--- src/rtl/n_bit_subtractor_full_subtractor.sv ---
// -----------------------------------------------------------------------------
// full_subtractor
// One-bit subtractor cell, used as a single stage of the ripple-borrow chain
// in n_bit_subtractor.
//
// Ports:
//   a   in   1  minuend bit
//   b   in   1  subtrahend bit
//   bin in   1  borrow into this stage (weight 1)
//   d   out  1  difference bit, a - b - bin
//   bo  out  1  borrow out of this stage
// -----------------------------------------------------------------------------
`timescale 1ns/1ps

module full_subtractor (
    input  logic a,
    input  logic b,
    input  logic bin,
    output logic d,
    output logic bo
);

    assign d  = a ^ b ^ bin;

    // A stage borrows when b beats a outright, or when a and b tie and the
    // incoming borrow still has to be paid.
    assign bo = (~a & b) | (~(a ^ b) & bin);

endmodule

--- src/rtl/n_bit_subtractor.sv ---
// -----------------------------------------------------------------------------
// n_bit_subtractor
// Unsigned N-bit subtractor that produces an N+1-bit two's-complement
// difference, (in1 - in2 - cin) mod 2^(N+1). It is built from a ripple-borrow
// chain of full_subtractor cells. The combinational result is also registered
// once, with a synchronous clear.
//
// Parameters:
//   IN_DATAWIDTH  operand width N, 1..64
//
// Ports:
//   clk    in   1    rising-edge clock for sum_q
//   rst    in   1    synchronous active-high clear of sum_q
//   in1    in   N    minuend, unsigned
//   in2    in   N    subtrahend, unsigned
//   cin    in   1    borrow-in, subtracted with weight 1
//   sum    out  N+1  combinational difference; sum[N] is the final borrow
//   sum_q  out  N+1  sum delayed by one clock
//   bout   out  1    combinational borrow-out, identical to sum[N]
// -----------------------------------------------------------------------------
`timescale 1ns/1ps

module n_bit_subtractor #(
    parameter int IN_DATAWIDTH = 8
) (
    input  logic                    clk,
    input  logic                    rst,
    input  logic [IN_DATAWIDTH-1:0] in1,
    input  logic [IN_DATAWIDTH-1:0] in2,
    input  logic                    cin,
    output logic [IN_DATAWIDTH:0]   sum,
    output logic [IN_DATAWIDTH:0]   sum_q,
    output logic                    bout
);

    // The result is one bit wider than the operands so that the whole
    // difference range [-2^N, 2^N-1] fits. Because this is a localparam, the
    // width cannot be set independently of IN_DATAWIDTH.
    localparam int OUT_DATAWIDTH = IN_DATAWIDTH + 1;

    // borrow[i] is the borrow entering stage i. borrow[N] leaves the top stage.
    logic [OUT_DATAWIDTH-1:0] borrow;
    logic [IN_DATAWIDTH-1:0]  diff;

    assign borrow[0] = cin;

    // Ripple-borrow chain, LSB first: each stage takes its borrow from the
    // stage below it.
    genvar i;
    generate
        for (i = 0; i < IN_DATAWIDTH; i++) begin : g_stage
            full_subtractor u_cell (
                .a   (in1[i]),
                .b   (in2[i]),
                .bin (borrow[i]),
                .d   (diff[i]),
                .bo  (borrow[i+1])
            );
        end
    endgenerate

    // The final borrow serves as the sign bit of the wider result.
    assign sum  = {borrow[IN_DATAWIDTH], diff};
    assign bout = borrow[IN_DATAWIDTH];

    // The registered copy of the difference. Reset clears only this register.
    // sum and bout keep tracking the inputs while reset is asserted.
    always_ff @(posedge clk) begin
        if (rst) begin
            sum_q <= '0;
        end else begin
            sum_q <= sum;
        end
    end

endmodule

--- config.mk ---
export PLATFORM = asap7
export DESIGN_NAME = n_bit_subtractor
export DESIGN_NICKNAME = d
export VERILOG_FILES = /design/src/rtl/n_bit_subtractor_full_subtractor.sv /design/src/rtl/n_bit_subtractor.sv
export SDC_FILE = /design/constraint.sdc
export NUM_CORES = 1
export LEC_CHECK = 0
export ABC_AREA = 1
export BUFFER_PORTS_ARGS = -buffer_cell BUFx4_ASAP7_75t_R
export CAP_MARGIN = 15
export CORE_AREA = 2 2 7.3 7.5
export CORNER = TC
export CTS_BUF_LIST = BUFx2_ASAP7_75t_R BUFx4_ASAP7_75t_R BUFx8_ASAP7_75t_R
export CTS_CLUSTER_DIAMETER = 25
export DETAILED_ROUTE_END_ITERATION = 7
export DIE_AREA = 0 0 9.3 9.5
export GPL_ROUTABILITY_DRIVEN = 0
export HOLD_SLACK_MARGIN = 3.0
export PLACE_DENSITY_LB_ADDON = 0.1
export SLEW_MARGIN = 20
export SYNTH_ARGS = -nofsm -noshare
export SYNTH_HDL_FRONTEND = slang
export SYNTH_SLANG_ARGS = --single-unit
--- constraint.sdc ---
# times in ps, capacitances in fF
create_clock -name clk -period 510 [get_ports clk]
set_input_delay 0 -clock clk [delete_from_list [all_inputs] [get_ports clk]]
set_output_delay 0 -clock clk [all_outputs]
set_load 1 [all_outputs]
* Word level (Yosys, flattened, before mapping)
Cells that the tools add are included.
** Operators by class
- Bitwise logic cells :: 56
** Operators by type and width (count)
- bitwise AND 1 bit :: 16
- inverter 1 bit :: 16
- XOR 1 bit :: 16
- OR 1 bit :: 8
** Storage, ports and cells
- Register bits after elaboration :: 9
- Bits of input ports :: 19
- Output and inout bits :: 19
- Word-level logic and storage cells :: 57

* Longest topological paths before layout
Gate-level depths: netlist of run 1.
- Depth in word-level cells :: 18
- Mapped depth :: 18
- Mapped depth without buffers :: 18

* Cells and area by module
Synthesis of run 1 repeated with hierarchy kept, for this count alone.
** Unflattened totals
- Cells, all modules :: 62
- Area, all modules :: 7.859 um2
** By module, submodules not included
- n_bit_subtractor :: instances 1, cells each 38, area an instance 5.059 um2, seq. area each 2.624 um2
- full_subtractor :: instances 8, cells each 3, area an instance 0.350 um2, seq. area each 0.000 um2

* Worst setup path before layout of run 1
Ideal clock, no wire load.
- Path kind :: input-to-reg
- Start point :: input in1[0]
- End point :: register sum_q[7]
- Library setup time :: 6.1 ps
- Arrival :: 372.7 ps
- Required time :: 503.9 ps
- Path slack :: 131.2 ps
- Stages on the path :: 18
- Path buffers :: 0
- Path through :: INVx1 > FAx1 > INVx1 > FAx1 > INVx1 > FAx1 > INVx1 > FAx1 > INVx1 > FAx1 > INVx1 > FAx1 > INVx1 > FAx1 > INVx1 > FAx1 > INVx1 > NOR2x2
** On the way
- Cells in the longest elaborated chain, start to end :: 17
- Elaborated cells between the ends (all ways) :: 19
- Classes of those cells :: bitwise (19)
** Ends and longest elaborated chain
- start, declared :: line n_bit_subtractor.sv:28 : input logic [IN_DATAWIDTH-1:0] in1,
- XOR 1 bit :: line n_bit_subtractor_full_subtractor.sv:27 : assign bo = (~a & b) | (~(a ^ b) & bin);
- inverter 1 bit :: line n_bit_subtractor_full_subtractor.sv:27
- bitwise AND 1 bit :: line n_bit_subtractor_full_subtractor.sv:27
- OR 1 bit (*) :: line n_bit_subtractor_full_subtractor.sv:27
- bitwise AND 1 bit (*) :: line n_bit_subtractor_full_subtractor.sv:27
- OR 1 bit (*) :: line n_bit_subtractor_full_subtractor.sv:27
- bitwise AND 1 bit (*) :: line n_bit_subtractor_full_subtractor.sv:27
- OR 1 bit (*) :: line n_bit_subtractor_full_subtractor.sv:27
- [2 not listed]
- bitwise AND 1 bit (*) :: line n_bit_subtractor_full_subtractor.sv:27
- OR 1 bit (*) :: line n_bit_subtractor_full_subtractor.sv:27
- bitwise AND 1 bit (*) :: line n_bit_subtractor_full_subtractor.sv:27
- OR 1 bit (*) :: line n_bit_subtractor_full_subtractor.sv:27
- bitwise AND 1 bit (*) :: line n_bit_subtractor_full_subtractor.sv:27
- OR 1 bit (*) :: line n_bit_subtractor_full_subtractor.sv:27
- XOR 1 bit (*) :: line n_bit_subtractor_full_subtractor.sv:23 : assign d = a ^ b ^ bin;
- named net g_stage[7].u_cell.d :: line n_bit_subtractor_full_subtractor.sv:19 : output logic d,
- end signal, assigned :: line n_bit_subtractor.sv:72 : sum_q <= sum;
- end, declared :: line n_bit_subtractor.sv:32 : output logic [IN_DATAWIDTH:0] sum_q,
The timed path passes the listed nets; every way through them passes the cells marked *.
A chain may end at the register's enable or synchronous reset.

* Worst setup path after layout of run 1
- Start point :: input in1[0]
- End point :: output sum[7]
** On the way
- Cells in the longest elaborated chain, start to end :: 17
- Elaborated cells between the ends (all ways) :: 19
- Classes of those cells :: bitwise (19)
** Ends and longest elaborated chain
- XOR 1 bit :: line n_bit_subtractor_full_subtractor.sv:27
- inverter 1 bit :: line n_bit_subtractor_full_subtractor.sv:27
- bitwise AND 1 bit :: line n_bit_subtractor_full_subtractor.sv:27
- OR 1 bit (*) :: line n_bit_subtractor_full_subtractor.sv:27
- bitwise AND 1 bit (*) :: line n_bit_subtractor_full_subtractor.sv:27
- OR 1 bit (*) :: line n_bit_subtractor_full_subtractor.sv:27
- bitwise AND 1 bit (*) :: line n_bit_subtractor_full_subtractor.sv:27
- OR 1 bit (*) :: line n_bit_subtractor_full_subtractor.sv:27
- bitwise AND 1 bit (*) :: line n_bit_subtractor_full_subtractor.sv:27
- OR 1 bit (*) :: line n_bit_subtractor_full_subtractor.sv:27
- bitwise AND 1 bit (*) :: line n_bit_subtractor_full_subtractor.sv:27
- OR 1 bit (*) :: line n_bit_subtractor_full_subtractor.sv:27
- bitwise AND 1 bit (*) :: line n_bit_subtractor_full_subtractor.sv:27
- OR 1 bit (*) :: line n_bit_subtractor_full_subtractor.sv:27
- bitwise AND 1 bit (*) :: line n_bit_subtractor_full_subtractor.sv:27
- OR 1 bit (*) :: line n_bit_subtractor_full_subtractor.sv:27
- XOR 1 bit (*) :: line n_bit_subtractor_full_subtractor.sv:23
- end, declared :: line n_bit_subtractor.sv:31 : output logic [IN_DATAWIDTH:0] sum,
Every way passes the cells marked *; elsewhere a longest branch is shown, timed or not.

==> reports/qor.csv, run 1 <==
metric,value,unit
status,completed,
rsz_0062_raised_after_global_routing,false,
floorplan.io_pins,38,
cap_violations,0,
fin_crit,416,ps
avgSynthCellArea,0.115,um^2
finalNetCount,129,
ff_latch_area,2.62,um^2
tritoncts,built,
antenna_diode_instance_count,0,
synth_top_cell_by_area,DFFHQNx1_ASAP7_75t_R,
clock_tree_buffer_depth,2,
number_of_distinct_library_cell_variants_in_the_gate_level_netlist_after_synthesis,6,
global_route.peak_usage_layer,M3,
layout.cell_area.non_filler,12.3,um^2
first_iter_violations,5,
detail_route.drc_violations,0,
worst_setup_path_end_kind,primary output,
mostFrequentLayoutCell,BUFx4_ASAP7_75t_R,
timing_worst_setup_path_type,in2out,
slew_at_the_pin_closest_to_its_max_slew_limit,65.9,ps
wire_per_inst,1.18,um
ctsRootBufferMaster,BUFx2_ASAP7_75t_R,
groute.usage.overall,0.0259,
multiInputGateArea,2.95,um^2
area_growth,54.6,%
synth_seq_cells,9,
via_count_of_the_first_global_routing_pass,595,
regMostFlops,sum_q,
power_leakage,9.23,nW
hold_path_class,in2reg,
post_synth_instance_area,7.93,um^2
die_height,9.50,um
dr.pass1.iters,2,
critPathSlowestCell,FAx1_ASAP7_75t_R,
worstPathArrival,416,ps
wire_length_of_the_first_global_routing_pass,279,um
dr_total_vias,514,
grt.overflow.total,0,
critical_path.startpoint_type,primary input,
worst_path_largest_cell_delay,66,ps
number_of_nets_with_antenna_violations_after_detailed_routing,0,
nFillCells,160,
power.density,5880,nW/um^2
seq_power_share,0.348,
layout-drive-gt1-share,0.505,
synthDominantCellAreaShare,0.331,
cts_max_level,1,
gr-usage-m3,0.0476,
critical_path.n_buffers_inverters,10,
finalWirelength,164,um
p_clk_frac,0.211,
core-area,26.9,um^2
power.switching_fraction,0.305,
share_of_the_clock_period_used_by_the_worst_path_after_layout,0.815,
initial_util,0.295,
finalSetupViolations,0,
grt_start_max_net_pins,10,
place.port_buffers,37,
synth.yosys.seq_area_share,0.331,
ys_top_cells_by_area,"DFFHQNx1_ASAP7_75t_R (33%), FAx1_ASAP7_75t_R (21%), INVx1_ASAP7_75t_R (18%)",
p_switching,0.0220,mW
clock_buffer_count_from_cts,3,
path_delay_family,adder cells,
syn-num-nets,96,
critPathRequiredTime,510,ps
placement.cell_area,11.9,um^2
reg_clk_slew_reported_paths,18,ps
layout_top_registers,sum_q x9,
yosys_warnings,1,
timing.fmax,2410,MHz
grtUsagem4,0.0240,
mostFrequentLayoutCells,"BUFx4_ASAP7_75t_R (37), INVx1_ASAP7_75t_R (33), NOR2x2_ASAP7_75t_R (9), DFFHQNx1_ASAP7_75t_R (9), FAx1_ASAP7_75t_R (8)",
critPathMaxFanout,2,
report.final.hold_viol_count,0,
timing.final.max_slew_violations,0,
dp_hpwl,161,um
largest_reg_flops,9,
number_of_rows_in_the_core_area,19,
postCtsSetupRepairBufs,0,
gr-usage-m2,0.0363,
syn-instance-count,69,
via_per_inst,3.70,
timing.critical_path.cells,BUFx4 > INVx1 > FAx1 > INVx1 > FAx1 > INVx1 > FAx1 > INVx1 > FAx1 > INVx1 > FAx1 > INVx1 > FAx1 > INVx1 > FAx1 > INVx1 > FAx1 > BUFx4,
cts.sink_count,9,
finalSetupTns,0,ps
dieArea,88.4,um^2
intPower,0.0501,mW
ir_drop_worst_case_vdd,2.50,mV
dieWidth,9.30,um
worst_slew_margin_relative_to_its_limit,0.794,
share_of_total_power_in_combinational_logic,0.441,
==> path summary, 6_finish.rpt <==
path / start / to / cells past startpoint
setup / recovery: in1[0] / sum[7] / 18
hold / removal: cin / sum_q[0]$_SDFF_PP0_ / 4
==> power by group through the flow <==
stage               Clock (mW)  Combinational, mW  Sequential, mW
floorplan                    0             0.0196          0.0258
global placement             0             0.0323          0.0258
detailed placement           0             0.0324          0.0258
CTS                     0.0156             0.0326          0.0251
global route            0.0162             0.0338          0.0252
finish                  0.0152             0.0317          0.0251
==> cells in the mapped netlist <==
cell type / number
NOR2x2_ASAP7_75t_R: 9
BUFx2_ASAP7_75t_R: 9
FAx1_ASAP7_75t_R: 8
DFFHQNx1_ASAP7_75t_R: 9
INVx1_ASAP7_75t_R: 33
BUFx12f_ASAP7_75t_R: 1
==> kinds of logic after synthesis <==
logic type               synth area share
adder cells (fa/ha/maj)             0.206
AND/OR/NAND/NOR                     0.165
buffers and inverters               0.298
flip-flops                          0.331
==> layer usage <==
| layer | wire, um | part of all wire |
|---|---|---|
| M2 | 43 | 0.26 |
| M3 | 72 | 0.44 |
| M4 | 23 | 0.14 |
| M5 | 24 | 0.15 |
| M6 | 0 | 0 |
| M7 | 0 | 0 |
==> area by class of cell <==
class | instances | area share
flip-flops and latches | 9 | 0.214
inverters | 33 | 0.118
repair buffers | 38 | 0.314
well taps | 38 | 0.0904
multi-input cells | 17 | 0.240
clock buffers | 4 | 0.0238
==> stage by stage <==
stage | power (mW) | util | hold WS [ps] | setup slack, ps | instances
3_5_place_dp | 0.0582 | 0.443 | 42.0 | 83.7 | 134
6_report | 0.0720 | 0.456 | 4.66 | 94.3 | 139
5_1_grt | 0.0752 | 0.456 | 4.77 | 62.5 | 139
4_1_cts | 0.0733 | 0.456 | 3.67 | 89.0 | 139
3_3_place_gp | 0.0581 | 0.443 | 41.5 | 87.0 | 134
2_1_floorplan | 0.0454 | - | 17.3 | 131 | 69
==> repair_timing <==
item / in CTS / in global routing
resized for setup: 0 / 0
hold buffers: 1 / 0
hold endpoints to repair: 9 / 0
Note: power is estimated with default switching activity, not from simulation.
==> run 2: changes to the inputs <==
ABC_AREA = 0   (was 1)
CORE_AREA = 2 2 6.9 7.1   (was 2 2 7.3 7.5)
DIE_AREA = 0 0 8.9 9.1   (was 0 0 9.3 9.5)
clock period = 360 ps   (was 510 ps; I/O delays follow)
==> run 2 against run 1 <==
The flow now finishes with violations (setup timing). Via count is 2.5% lower. Synthesized area is 13% lower. Die area is 8.3% lower. Worst setup slack worse by 110 ps. Sequential power is 42% higher. Combinational power is 37% higher. Clock-buffer cell count stayed put. Sequential share of layout area is 0.26 points higher. Clock power is 36% higher. Global-route usage hardly changed. Cell area is 1.2% lower. Critical path depth stayed put. Critical path type unchanged. Critical endpoint unchanged.
==> reports/qor.csv, run 2 <==
metric,value,unit
regMostFlops,sum_q,
cell_seen_most_often_among_critical_path_stages,FAx1_ASAP7_75t_R,
worst_path_largest_cell_delay,50,ps
postSynth.topFlopCell,DFFHQNx1_ASAP7_75t_R,
hold_path_class,in2reg,
ctsRootBufferMaster,BUFx2_ASAP7_75t_R,
yosys_warnings,1,
share_of_the_clock_period_used_by_the_worst_path_after_layout,1.05,
status,"complete, but fails checks",
floorplan.io_pins,38,
antenna_diode_instance_count,0,
clock_buffer_count_from_cts,3,
synth_seq_cells,9,
grt_start_max_net_pins,9,
number_of_rows_in_the_core_area,18,
report.final.hold_viol_count,0,
timing.final.max_slew_violations,0,
first_iter_violations,7,
cap_violations,0,
tritoncts,built,
layout.cell_area.non_filler,12.1,um^2
path_delay_family,adder cells,
critical_path.n_buffers_inverters,10,
synthDominantCellAreaShare,0.381,
fin_util,0.519,
fin_crit,379,ps
clock_tree_buffer_depth,2,
power.density,8220,nW/um^2
post-layout-total-power,0.0996,mW
worst_slew_margin_relative_to_its_limit,0.844,
dr.pass1.iters,2,
ys_top_cells_by_area,"DFFHQNx1_ASAP7_75t_R (38%), FAx1_ASAP7_75t_R (24%), INVx1_ASAP7_75t_R (16%)",
grt.overflow.total,0,
failed_checks,setup timing,
finalWirelength,157,um
placement.cell_area,11.1,um^2
core-area,23.4,um^2
timing_worst_setup_path_type,in2out,
initial_util,0.295,
post_layout_nonfiller_instances,135,
dr_total_vias,501,
area_growth,76.1,%
setup_ws,-18.6,ps
wire_length_of_the_first_global_routing_pass,251,um
cts.sink_count,9,
post_synth_most_frequent_cells,"INVx1_ASAP7_75t_R (25), BUFx2_ASAP7_75t_R (9), DFFHQNx1_ASAP7_75t_R (9), AND2x2_ASAP7_75t_R (8), FAx1_ASAP7_75t_R (8)",
dpl_worst_slack,-47.7,ps
avgSynthCellArea,0.113,um^2
yosys.cell_count.top_type,INVx1_ASAP7_75t_R,
timing.critical_path.cells,BUFx12f > INVx4 > FAx1 > INVx1 > FAx1 > INVx1 > FAx1 > INVx1 > FAx1 > INVx1 > FAx1 > INVx1 > FAx1 > INVx1 > FAx1 > INVx1 > FAx1 > BUFx5,
via_count_of_the_first_global_routing_pass,546,
place.port_buffers,37,
wire_per_inst,1.16,um
finalNetCount,127,
syn-num-nets,88,
layout_top_registers,sum_q x9,
finalSetupViolations,3,
detail_route.drc_violations,0,
slew_at_the_pin_closest_to_its_max_slew_limit,50.0,ps
post_synth_instance_area,6.88,um^2
critical_path.startpoint_type,primary input,
numPlacedInstances,126,
timing.fmax,2640,MHz
number_of_distinct_library_cell_variants_in_the_gate_level_netlist_after_synthesis,7,
worstPathArrival,379,ps
critPathRequiredTime,360,ps
mostFrequentLayoutCell,BUFx4_ASAP7_75t_R,
rsz_0062_raised_after_global_routing,true,
critPathSlowestCell,FAx1_ASAP7_75t_R,
ir_drop_worst_case_vdd,3.42,mV
reg_clk_slew_reported_paths,17,ps
synth_top_cell_by_area,DFFHQNx1_ASAP7_75t_R,
largest_reg_flops,9,
dp_hpwl,152,um
dieArea,81.0,um^2
die_height,9.10,um
via_per_inst,3.71,
layout-drive-gt1-share,0.576,
groute.usage.overall,0.0257,
cts_max_level,1,
critPathMaxFanout,2,
syn-instance-count,61,
mostFrequentLayoutCells,"BUFx4_ASAP7_75t_R (30), INVx1_ASAP7_75t_R (24), DFFHQNx1_ASAP7_75t_R (9), AND2x2_ASAP7_75t_R (8), FAx1_ASAP7_75t_R (8)",
synth.yosys.seq_area_share,0.381,
number_of_nets_with_antenna_violations_after_detailed_routing,0,
dieWidth,8.90,um
power_leakage,9.98,nW
worst_setup_path_end_kind,primary output,
share_of_flip_flops_with_an_asynchronous_set_or_reset_after_synthesis,0,
==> run 2: cell types whose count changed after synthesis, sizes merged <==
| cell | before | now |
|---|---|---|
| AND2 | 0 | 8 |
| NOR2 | 9 | 1 |
| INV | 33 | 26 |
| BUF | 10 | 9 |
==> run 2: kinds of logic (layout without fill, tap and decap cells) <==
group | Yosys count | after routing | share of synthesized area
simple gates | 9 | 9 | 0.114
flops | 9 | 9 | 0.381
fa+ha+maj | 8 | 8 | 0.237
buf+inv | 35 | 73 | 0.267
==> run 2: cell type report <==
type | instances | area, um^2
tap | 36 | 1.05
timing repair buffer | 43 | 4.51
inverter | 26 | 1.22
clock buffer | 4 | 0.292
sequential | 9 | 2.62
fill | 129 | 11.2
multi-input combinational | 17 | 2.42
==> run 2: through the flow <==
step	hold slack [ps]	setup TNS (ps)
floorplan	-2.59	-5.72
global placement	23.1	-199
detailed placement	23.4	-200
CTS	4.81	-46.6
global route	5.25	-116
finish	5.56	-35.4
==> run 2: final timing paths <==
check                             end  slack [ps]  cells past startpoint  startpoint
hold / removal    sum_q[4]$_SDFF_PP0_           6                      3      in2[4]
setup / recovery               sum[7]         -19                     18      in1[0]
==> run 2: where the power goes <==
group          switching [mW]  leakage [nW]  internal, mW
Sequential           0.000919          2.05        0.0347
Clock                 0.00951         0.273        0.0112
Combinational          0.0152          7.66        0.0281
Total                  0.0257          9.98        0.0740
==> run 2: what timing repair did <==
item                       4_1_cts  5_1_grt
hold endpoints to repair         9        0
hold buffers                     3        0
setup endpoints to repair        5        5
setup buffers                    1        1
resized for setup               11        1
pin swaps                        1        0
==> run 2: layer usage <==
layer	wire, um	track usage	up-vias
M1	-	-	207
M2	35	0.0316	227
M3	77	0.0528	42
M4	18	0.0213	25
M5	26	0.0222	0
M6	0	0	0
M7	0	0	-
==> run 3: changes to the inputs <==
CORE_AREA = 2 2 6.4 6.6   (was 2 2 6.9 7.1)
DIE_AREA = 0 0 8.4 8.6   (was 0 0 8.9 9.1)
==> run 3 against run 2 <==
The flow still finishes with violations (setup timing). First-iteration DRC count down 100%. Sequential cell count is the same. Hold slack lost 0.35 ps. Critical path depth unchanged. Core utilization rose by 12 points. Critical path type unchanged. Critical endpoint unchanged.
==> reports/qor.csv, run 3 (synthesized netlist as in run 2, its figures left out) <==
metric,value,unit
status,"complete, but fails checks",
cap_violations,0,
detail_route.wirelength.m2,41,um
nFillCells,116,
mostFrequentLayoutCell,BUFx4_ASAP7_75t_R,
clock_tree_buffer_depth,2,
number_of_nets_with_antenna_violations_after_detailed_routing,0,
regMostFlops,sum_q,
timing.critical_path.cells,BUFx12f > INVx5 > FAx1 > INVx1 > FAx1 > INVx1 > FAx1 > INVx1 > FAx1 > INVx1 > FAx1 > INVx1 > FAx1 > INVx1 > FAx1 > INVx1 > FAx1 > BUFx5,
multiInputGateArea,2.42,um^2
critPathRequiredTime,360,ps
cts_max_level,1,
worst_path_largest_cell_delay,52,ps
dieArea,72.2,um^2
ff_latch_area,2.62,um^2
failed_checks,setup timing,
initial_util,0.369,
dr.pass1.iters,1,
setup_ws,-19.8,ps
power_leakage,9.90,nW
area_growth,73.3,%
report.final.hold_viol_count,0,
grt.overflow.total,0,
slew_at_the_pin_closest_to_its_max_slew_limit,51.7,ps
via_count_of_the_first_global_routing_pass,564,
power.density,8350,nW/um^2
wire_length_of_the_first_global_routing_pass,268,um
min_path_cells,3,
fin_util,0.639,
number_of_rows_in_the_core_area,16,
floorplan.io_pins,38,
hold_path_class,in2reg,
whs_endpoint,sum_q[3]$_SDFF_PP0_,
wire_per_inst,1.29,um
worstPathArrival,380,ps
groute.usage.overall,0.0313,
ctsRootBufferMaster,BUFx2_ASAP7_75t_R,
antenna_diode_instance_count,0,
largest_reg_flops,9,
critPathSlowestCell,FAx1_ASAP7_75t_R,
finalSetupViolations,3,
die_height,8.60,um
layout.cell_area.non_filler,11.9,um^2
worst_setup_path_end_kind,primary output,
critical_path.startpoint_type,primary input,
timing.final.max_slew_violations,0,
route.m3.wl,81,um
reg_clk_slew_reported_paths,17,ps
mostFrequentLayoutCells,"BUFx4_ASAP7_75t_R (30), INVx1_ASAP7_75t_R (24), DFFHQNx1_ASAP7_75t_R (9), AND2x2_ASAP7_75t_R (8), FAx1_ASAP7_75t_R (8)",
fin_crit,380,ps
timing.fmax,2630,MHz
holdWs,5.20,ps
worst_slew_margin_relative_to_its_limit,0.838,
cell_seen_most_often_among_critical_path_stages,FAx1_ASAP7_75t_R,
via_per_inst,3.92,
place.port_buffers,37,
share_of_the_clock_period_used_by_the_worst_path_after_layout,1.06,
dp_hpwl,152,um
layout-drive-gt1-share,0.571,
grt_start_max_net_pins,9,
finalWirelength,168,um
clock_buffer_count_from_cts,3,
dpl_worst_slack,-46.9,ps
route.m4.wl,22,um
dr_total_vias,510,
cts.sink_count,9,
ir_drop_worst_case_vdd,2.72,mV
placement.cell_area,11.0,um^2
dieWidth,8.40,um
critPathMaxFanout,2,
detail_route.drc_violations,0,
core-area,18.7,um^2
timing_worst_setup_path_type,in2out,
holdCritStartpoint,in2[3],
finalNetCount,126,
first_iter_violations,0,
layout_top_registers,sum_q x9,
tritoncts,built,
rsz_0062_raised_after_global_routing,true,
## run 3: cell count changes in the layout (fill, tap and decap cells not counted)
cell / previous run / this run
BUFx3_ASAP7_75t_R: 3 / 2
INVx4_ASAP7_75t_R: 2 / 1
INVx5_ASAP7_75t_R: 0 / 1
## run 3: stage by stage
| stage | total power [mW] | instances | setup TNS (ps) |
|---|---|---|---|
| 6_report | 0.0996 | 130 | -39.1 |
| 5_1_grt | 0.103 | 130 | -134 |
| 4_1_cts | 0.100 | 129 | -50.5 |
| 3_5_place_dp | 0.0776 | 122 | -205 |
| 3_3_place_gp | 0.0774 | 122 | -216 |
| 2_1_floorplan | 0.0583 | 61 | -5.72 |
## run 3: timing repair
| item | CTS | global route |
|---|---|---|
| pin swaps | 1 | 0 |
| hold buffers | 3 | 0 |
| endpoints found under the hold margin | 9 | 0 |
| resized for setup | 12 | 1 |
| setup buffers | 0 | 1 |
| endpoints found under the setup margin | 5 | 5 |
## run 3: how the worst max path moves through the flow
| stage | endpoint | startpoint | depth (start not counted) | slack (ps) |
|---|---|---|---|---|
| CTS | sum[7] | in1[0] | 18 | -24 |
| floorplan | sum_q[7]$_SDFF_PP0_ | in1[0] | 17 | -6 |
| finish | sum[7] | in1[0] | 18 | -20 |
| detailed placement | sum[7] | in1[0] | 18 | -47 |
| global placement | sum[7] | in1[0] | 18 | -46 |
| global route | sum[7] | in1[0] | 18 | -48 |
## run 3: cell type report
cell class | count | area share
tap | 32 | 0.0782
sequential | 9 | 0.220
multi-input combinational | 17 | 0.203
clock buffer | 4 | 0.0244
inverter | 26 | 0.104
timing repair buffer | 42 | 0.370
## run 3: report_power, final
| group | total [mW] | leakage (nW) | switching [mW] | internal, mW |
|---|---|---|---|---|
| registers | 0.0356 | 2.05 | 0.000916 | 0.0347 |
| logic | 0.0429 | 7.58 | 0.0152 | 0.0277 |
| clock network | 0.0211 | 0.273 | 0.00989 | 0.0112 |
| total | 0.0996 | 9.90 | 0.0260 | 0.0736 |
## run 3: worst max-delay path, delay by kind of cell
family / cells / cell delay [ps]
adders and majority gates: 8 / 207
buffers and inverters: 10 / 171
## run 3: per-layer routing
metal | up-vias | part of all wire | global-route usage
M1 | 206 | - | -
M2 | 232 | 0.24 | 0.0369
M3 | 46 | 0.48 | 0.0632
M4 | 26 | 0.13 | 0.0268
M5 | 0 | 0.14 | 0.0278
M6 | 0 | 0 | 0
M7 | - | 0 | 0
